[config.mk]
export PLATFORM = ihp-sg13g2
export DESIGN_NAME = fetch_sequencer
export DESIGN_NICKNAME = d
export VERILOG_FILES = /design/src/rtl/fetch_sequencer_pkg.sv /design/src/rtl/fetch_sequencer_next_pc_calc.sv /design/src/rtl/fetch_sequencer.sv
export SDC_FILE = /design/constraint.sdc
export NUM_CORES = 1
export LEC_CHECK = 0
export ABC_AREA = 1
export ABC_CLOCK_PERIOD_IN_PS = 4500
export BUFFER_PORTS_ARGS = -buffer_cell sg13g2_buf_2
export CORE_ASPECT_RATIO = 1.25
export CORE_UTILIZATION = 28
export CTS_BUF_LIST = sg13g2_buf_2
export CTS_CLUSTER_SIZE = 6
export DETAILED_ROUTE_END_ITERATION = 6
export GPL_TIMING_DRIVEN = 0
export PLACE_DENSITY = 0.54
export SLEW_MARGIN = 20
export SYNTH_ARGS = -nofsm -noshare
export SYNTH_HDL_FRONTEND = slang
export SYNTH_SLANG_ARGS = --single-unit
[constraint.sdc]
create_clock -name clk -period 4.5 [get_ports clk]
set_clock_uncertainty 0.05 [all_clocks]
set_input_delay 0.675 -clock clk [delete_from_list [all_inputs] [get_ports clk]]
set_output_delay 0.675 -clock clk [all_outputs]
set_load 0.01 [all_outputs]
[src/rtl/fetch_sequencer_pkg.sv]
// Shared definitions for the instruction fetch sequencer: opcodes, FSM states
// and instruction field positions.
package fetch_sequencer_pkg;

    localparam int IW_DEF = 16;
    localparam int AW_DEF = 16;

    // Opcode encodings, identical to the control decoder's table
    localparam logic [2:0] OP_ADD  = 3'b000;
    localparam logic [2:0] OP_ADDI = 3'b001;
    localparam logic [2:0] OP_LW   = 3'b010;
    localparam logic [2:0] OP_SW   = 3'b011;
    localparam logic [2:0] OP_BEQ  = 3'b100;
    localparam logic [2:0] OP_J    = 3'b101;
    localparam logic [2:0] OP_JR   = 3'b110;
    localparam logic [2:0] OP_JAL  = 3'b111;

    localparam int OPC_W   = 3;
    localparam int OPC_HI  = IW_DEF - 1;
    localparam int OPC_LO  = IW_DEF - OPC_W;
    localparam int FUNCT   = 0;
    localparam int JIMM_HI = 12;
    localparam int JIMM_LO = 1;
    localparam int BOFF_HI = 6;
    localparam int BOFF_LO = 1;

    typedef enum logic [1:0] {
        FETCH_REQ  = 2'd0,
        FETCH_WAIT = 2'd1,
        ISSUE      = 2'd2,
        MEM_HOLD   = 2'd3
    } fetch_state_e;

endpackage

[src/rtl/fetch_sequencer_next_pc_calc.sv]
// Combinational next-PC selection: jr > jump > taken branch > sequential.
module next_pc_calc
    import fetch_sequencer_pkg::*;
#(
    parameter int AW = AW_DEF
) (
    input  logic [AW-1:0]                pc,
    input  logic [JIMM_HI-JIMM_LO:0]     jimm,
    input  logic [BOFF_HI-BOFF_LO:0]     boff,
    input  logic                         jrctrl,
    input  logic                         jctrl,
    input  logic                         beqctrl,
    input  logic                         alu_zero,
    input  logic [AW-1:0]                jr_target,
    output logic [AW-1:0]                next_pc
);

    logic [AW-1:0] seq_pc;
    logic [AW-1:0] jimm_ext;
    logic [AW-1:0] boff_ext;

    assign seq_pc   = pc + AW'(1);
    assign jimm_ext = AW'(jimm);
    assign boff_ext = AW'($signed(boff));

    // All arithmetic is AW bits wide so wrap-around falls out naturally
    always_comb begin
        next_pc = seq_pc;
        if (jrctrl) begin
            next_pc = jr_target;
        end else if (jctrl) begin
            next_pc = jimm_ext;
        end else if (beqctrl && alu_zero) begin
            next_pc = seq_pc + boff_ext;
        end
    end

endmodule

[src/rtl/fetch_sequencer.sv]
// Instruction fetch sequencer: owns the PC, fetches over req/gnt/rvalid and
// presents opcode/funct/word to the decoder with registered outputs.
module fetch_sequencer
    import fetch_sequencer_pkg::*;
#(
    parameter int IW = IW_DEF,
    parameter int AW = AW_DEF
) (
    input  logic          clk,
    input  logic          rst_n,
    output logic          imem_req,
    output logic [AW-1:0] imem_addr,
    input  logic          imem_gnt,
    input  logic          imem_rvalid,
    input  logic [IW-1:0] imem_rdata,
    output logic [2:0]    inst1,
    output logic          inst2,
    output logic [IW-1:0] inst_word,
    output logic          inst_valid,
    output logic [AW-1:0] pc_plus1,
    input  logic          jctrl,
    input  logic          jrctrl,
    input  logic          beqctrl,
    input  logic          memctrl,
    input  logic          alu_zero,
    input  logic [AW-1:0] jr_target,
    input  logic          stall_in
);

    fetch_state_e  state_reg;
    logic [AW-1:0] pc_reg;
    logic [AW-1:0] pc_plus1_reg;
    logic [AW-1:0] next_pc;
    logic          imem_req_reg;
    logic          inst_valid_reg;
    logic [2:0]    inst1_reg;
    logic          inst2_reg;
    logic [IW-1:0] inst_word_reg;

    next_pc_calc #(.AW(AW)) u_next_pc (
        .pc        (pc_reg),
        .jimm      (inst_word_reg[JIMM_HI:JIMM_LO]),
        .boff      (inst_word_reg[BOFF_HI:BOFF_LO]),
        .jrctrl    (jrctrl),
        .jctrl     (jctrl),
        .beqctrl   (beqctrl),
        .alu_zero  (alu_zero),
        .jr_target (jr_target),
        .next_pc   (next_pc)
    );

    always_ff @(posedge clk or negedge rst_n) begin
        if (!rst_n) begin
            state_reg      <= FETCH_REQ;
            pc_reg         <= '0;
            pc_plus1_reg   <= AW'(1);
            imem_req_reg   <= 1'b0;
            inst_valid_reg <= 1'b0;
            inst1_reg      <= OP_ADD;
            inst2_reg      <= 1'b0;
            inst_word_reg  <= '0;
        end else begin
            case (state_reg)
                // req is raised one cycle into the state and dropped on the grant
                FETCH_REQ: begin
                    if (imem_req_reg && imem_gnt) begin
                        imem_req_reg <= 1'b0;
                        state_reg    <= FETCH_WAIT;
                    end else begin
                        imem_req_reg <= 1'b1;
                    end
                end
                FETCH_WAIT: begin
                    if (imem_rvalid) begin
                        inst_word_reg  <= imem_rdata;
                        inst1_reg      <= imem_rdata[IW-1 -: OPC_W];
                        inst2_reg      <= imem_rdata[FUNCT];
                        inst_valid_reg <= 1'b1;
                        state_reg      <= ISSUE;
                    end
                end
                ISSUE: begin
                    if (!stall_in) begin
                        pc_reg       <= next_pc;
                        pc_plus1_reg <= next_pc + AW'(1);
                        if (memctrl) begin
                            state_reg <= MEM_HOLD;
                        end else begin
                            state_reg      <= FETCH_REQ;
                            imem_req_reg   <= 1'b1;
                            inst_valid_reg <= 1'b0;
                            inst1_reg      <= OP_ADD;
                            inst2_reg      <= 1'b0;
                        end
                    end
                end
                MEM_HOLD: begin
                    state_reg      <= FETCH_REQ;
                    imem_req_reg   <= 1'b1;
                    inst_valid_reg <= 1'b0;
                    inst1_reg      <= OP_ADD;
                    inst2_reg      <= 1'b0;
                end
                default: state_reg <= FETCH_REQ;
            endcase
        end
    end

    assign imem_req   = imem_req_reg;
    assign imem_addr  = pc_reg;
    assign inst1      = inst1_reg;
    assign inst2      = inst2_reg;
    assign inst_word  = inst_word_reg;
    assign inst_valid = inst_valid_reg;
    assign pc_plus1   = pc_plus1_reg;

endmodule

* After elaboration in Yosys (flattened, before gate mapping)
Index checks and enable logic that the tools add are counted.
W data, S select, Z words.
** Operators by class
- Divide/modulo/power cells :: 0
- Order comparisons :: 0
- Muxes and demuxes :: 22
- Bitwise operators :: 1
- Reductions and logical operators :: 10
- Multiply operators :: 0
- Add/sub/neg operators :: 3
- Equal/unequal tests :: 7
- Shift operators :: 0
** Operator list (count)
- $mux W16 :: 3
- $add A16 B1 Y16 const B :: 2
- $add A16 B16 Y16 :: 1
- $mux W3 :: 3
- $pmux W1 S3 :: 3
- $pmux W3 S3 :: 1
- $mux W2 :: 4
- $ne A2 B2 Y1 const B :: 4
- $pmux W2 S4 :: 1
- $mux W1 :: 7
- $reduce_and A3 Y1 :: 2
- $reduce_bool A3 Y1 :: 2
- $eq A2 B2 Y1 const B :: 2
- $reduce_and A2 Y1 :: 2
- $reduce_and A4 Y1 :: 1
- $eq A2 B1 Y1 const B :: 1
- $logic_and A1 B1 Y1 :: 2
- $logic_not A2 Y1 :: 1
- $not A1 Y1 :: 1
** Storage, ports and cells
- Memories kept :: 0
- Bits in registers :: 56
- Bits in read-only memories :: 0
- Word-level logic and storage cells :: 51
- Output and inout port bits :: 54
- Latch bits :: 0
- RAM bits :: 0

* Depth between registers and ports, before layout
- Word-level depth :: 6
- Depth in mapped cells :: 29

* Modules after synthesis
From an unflattened synthesis, not the netlist that was laid out.
** Unflattened totals
- Cells, all modules :: 478
- Area, all modules :: 6473.5 µm²
** By module, submodules not included
- fetch_sequencer :: times used 1, area each 4352.7 µm², cells each 242
- next_pc_calc :: times used 1, area each 2120.7 µm², cells each 236

* Least setup slack after synthesis
No wires, ideal clock.
- Kind :: input-to-reg
- Start :: in alu_zero
- End :: reg pc_plus1_reg[15], in the netlist pc_plus1[15]
- Data arrival time :: 2548 ps
- Setup time :: 119 ps
- Required time :: 4331 ps
- Buffers on the path :: 1
- Path slack :: 1782 ps
- Cell stages on the path :: 24
- Path through :: nand2_1 buf_4 inv_4 nor2_2 inv_2 nand2_1 xnor2_1 a21oi_1 nand2_1 nor3_2 nor2b_2 nand2_1 nor2b_2 nand2_2 nor2_2 nand3_1 nor2_2 nand2_2 inv_4 nand2_2 nor2_2 nand2_2 nand3_1 nand2_1
** On the way
- Cells in the longest elaborated chain, start to end :: 5
** RTL lines
- from (decl) :: line fetch_sequencer.sv:25 : input logic alu_zero,
- $logic_and A1 B1 Y1 :: line fetch_sequencer_next_pc_calc.sv:33 : end else if (beqctrl && alu_zero) begin
- $mux W16 :: line fetch_sequencer_next_pc_calc.sv:33
- $mux W16 :: line fetch_sequencer_next_pc_calc.sv:31 : end else if (jctrl) begin
- $mux W16 :: line fetch_sequencer_next_pc_calc.sv:29 : if (jrctrl) begin
- $add A16 B1 Y16 :: line fetch_sequencer.sv:85 : pc_plus1_reg <= next_pc + AW'(1);
- to (signal assigned) :: line fetch_sequencer.sv:85
- to (decl) :: line fetch_sequencer.sv:32 : logic [AW-1:0] pc_plus1_reg;
Every way passes these cells.
A chain may end at the register's enable or synchronous reset.

* Worst setup path after layout
Ends and elaborated chain as after synthesis.

==> run_results.csv <==
group,metric,value,unit
critical_path,arrival,3460,ps
final_layout,num-nets-final,663,
floorplanning,fp.dieW,174,um
floorplanning,fp.dieH,208,um
final_layout,fillers,1638,
synthesis,synth_area_leaders,"dfrbpq_1 41%, nand2_1 7.8%, xnor2_1 6.7%",
floorplanning,taps,0,
synthesis,synth_seq_area_share,40.7,%
global_route,grtUsagemetal4,0,%
sta,max_freq,0.300,GHz
sta,drv_fanout,0,
synthesis,synth_area,0.00674,sq mm
floorplanning,dieArea,0.0362,sq mm
floorplanning,io_pins,96,
critical_path,setup.worst_path.end_class,"flip-flop",
critical_path,reg2reg_from,"imem_addr[0]$_DFFE_PN0P_",
pwr,powerDensity,307,mW/mm^2
floorplanning,core_area,0.0235,sq mm
sta,rsz0062_at_grt,"false",
clock_tree,cts_sinks,56,
synthesis,synth-seq-cells,56,
synthesis,yosysTopAreaCell,"dfrbpq_1",
floorplanning,initial_core_util,28.7,%
global_route,gr-max-usage-layer,"Metal2",
final_layout,area_growth,16.5,%
critical_path,crit_path_max_fanout,8,
clock_tree,cts.clk_slew.worst_paths,100,ps
floorplanning,std_cell_rows,45,
critical_path,required,4630,ps
clock_tree,cts_setup_buffers,0,
synthesis,netlist.area_leader.share,40.7,%
critical_path,r2r_slack,1640,ps
sta,setup_viol,0,
synthesis,synth_flop_cell,"dfrbpq_1",
clock_tree,ctsResizeCount,0,
final_layout,drive_gt1_share,26.5,%
synthesis,ys_types,33,
synthesis,synth_nets,533,
sta,period_share,74.1,%
clock_tree,cts_buffer_depth,2,
sta,maxSlewViolCount,0,
global_route,grt_use_total,6.47,%
clock_tree,tritoncts,"built",
critical_path,cp-start-kind,"input port",
worst_hold_path,hold_path_class,"flip-flop to flip-flop",
drt,wire_per_inst,27.4,um
final_layout,seqCellArea,0.00274,sq mm
pwr,ir_drop,3.36,mV
clock_tree,cts_hold_buffers,0,
placed_design,io_buffers,93,
synthesis,yosys_warnings,1,
global_route,grtUsagemetal2,16.2,%
placed_design,dp_hpwl,14300,um
clock_tree,clock-root-buffer,"buf_2",
flow_run,drv_cap,0,
drt,drtIter0Drc,199,
global_route,metal3_usage,10.4,%
global_route,grt_max_degree,9,
global_route,antenna_found_initial,0,
drt,remaining_drc_errors,0,
critical_path,critPathKind,"input port to flip-flop",
run_status,status,"finished clean",
placed_design,gp_congestion,0.544,
global_route,grt_overflow,0,
drt,vias,3491,
drt,first_pass_iters,4,
sta,slew_headroom,89.2,%
drt,ant_nets,0,
drt,routed_wl,17000,um
sta,setup_tns,0,ps
placed_design,dpl.cell_count,610,
clock_tree,numCtsBuffers,9,
global_route,grt_pass1_wl,25800,um
critical_path,cp-endpoint,"pc_plus1[15]$_DFFE_PN0P_",
final_layout,stdcell_count,619,
clock_tree,clock_latency,290,ps
synthesis,postSynthCellCount,491,
final_layout,multi_input_area,0.00343,sq mm
drt,viasPerCell,5.64,
critical_path,r2r-end,"pc_plus1[15]$_DFFE_PN0P_",
synthesis,avgSynthCellArea,13.7,sq um
critical_path,setup.worst_path.start,"alu_zero",
sta,worst_pin_slew,271,ps
sta,layout_min_cycle_time,3330,ps
critical_path,reg2reg_depth,21,
sta,hold_viol,0,
global_route,grt_pass1_vias,3730,
pwr,leakagePower,997,nW
final_layout,diodes,0,
clock_tree,h-tree-depth,3,
[cell usage after synthesis (2+ instances only)]
| library cell | instances |
|---|---|
| o21ai_1 | 42 |
| buf_8 | 2 |
| nand2_2 | 22 |
| nand2b_1 | 8 |
| nor2b_1 | 5 |
| mux2_1 | 10 |
| nand3b_1 | 2 |
| a22oi_1 | 4 |
| a221oi_1 | 2 |
| nand3_1 | 31 |
| inv_1 | 60 |
| nand2_1 | 72 |
| inv_2 | 7 |
| dfrbpq_1 | 56 |
| and2_1 | 3 |
| nand2b_2 | 2 |
| nor3_2 | 2 |
| buf_2 | 4 |
| a21o_1 | 4 |
| nor2_2 | 13 |
| nor2_1 | 37 |
| buf_1 | 9 |
| xnor2_1 | 31 |
| inv_4 | 2 |
| nor2b_2 | 3 |
| a21oi_1 | 44 |
| xor2_1 | 6 |
| a21oi_2 | 3 |
[layer usage]
metal | wire, um | vias to the layer above | part of all wire (%)
Metal2 | 8780 | 1563 | 52
Metal1 | - | 1871 | -
Metal3 | 7730 | 57 | 46
Metal5 | 0 | - | 0
Metal4 | 471 | 0 | 2.8
[power by group]
group          switching [W]  internal (W)
sequential          0.000117      0.000994
combinational       0.000665      0.000482
clock               0.000115     0.0000403
[cells by family after synthesis]
| family | share of synthesized area [%] |
|---|---|
| simple gates | 26.2 |
| mux | 2.69 |
| flops | 40.7 |
| xor+xnor | 7.97 |
| buf+inv | 8.35 |
| compound gates | 14.1 |
[final cells by class]
type	count	area share (%)
inverter	69	5.08
buffer	16	2.08
sequential	56	34.9
multi-input combinational	350	43.7
clock buffer	9	1.04
timing repair buffer	119	13.1
[worst min path at each step]
stage | startpoint | end | slack, ps | cells past startpoint
after detailed placement | pc_plus1[10]$_DFFE_PN0P_ | pc_plus1[10]$_DFFE_PN0P_ | 240 | 2
after CTS | inst_word[13]$_DFFE_PN0P_ | inst_word[13]$_DFFE_PN0P_ | 260 | 2
after floorplan | pc_plus1[15]$_DFFE_PN0P_ | pc_plus1[15]$_DFFE_PN0P_ | 250 | 2
final | inst1[0]$_DFFE_PN0P_ | inst1[0]$_DFFE_PN0P_ | 260 | 2
after global placement | inst_word[13]$_DFFE_PN0P_ | inst_word[13]$_DFFE_PN0P_ | 240 | 2
after global routing | inst_word[15]$_DFFE_PN0P_ | inst_word[15]$_DFFE_PN0P_ | 280 | 2
[critical path, cell delays in order]
cell	delay (ps)
buf_2	60
nand2_1	40
buf_4	90
buf_1	210
inv_4	60
buf_1	160
nor2_2	180
inv_2	80
nand2_1	60
xnor2_1	70
a21oi_1	160
nand2_1	160
nor3_2	150
nor2b_2	150
nand2_1	100
nor2b_2	100
nand2_2	80
nor2_2	80
nand3_1	180
nor2_2	90
nand2_2	100
a21oi_2	80
nand2_2	70
nand2_2	40
nand3_1	160
nand2_1	70
[through the flow]
step	hold WS (ps)	power [W]	util, %	setup WS [ps]	area, sq um
3_3_place_gp	238	0.00224	32.2	1190	7580
3_5_place_dp	245	0.00229	33.0	800	7770
5_1_grt	283	0.00260	33.4	860	7850
2_1_floorplan	246	0.00187	-	1780	6740
6_report	262	0.00241	33.4	1170	7850
4_1_cts	264	0.00244	33.4	1130	7850
[placed cells by master, fill, tap and decap left out, drive strengths merged, types with 10 or more instances in the layout]
cell type | synthesis | final
dfrbpq | 56 | 56
inv | 69 | 69
nand3 | 31 | 31
nor2 | 50 | 50
xnor2 | 31 | 31
a21oi | 47 | 47
o21ai | 42 | 42
nand2 | 94 | 94
mux2 | 10 | 10
buf | 16 | 144
nand2b | 10 | 10
No activity file was read; power rests on OpenSTA's default activity.
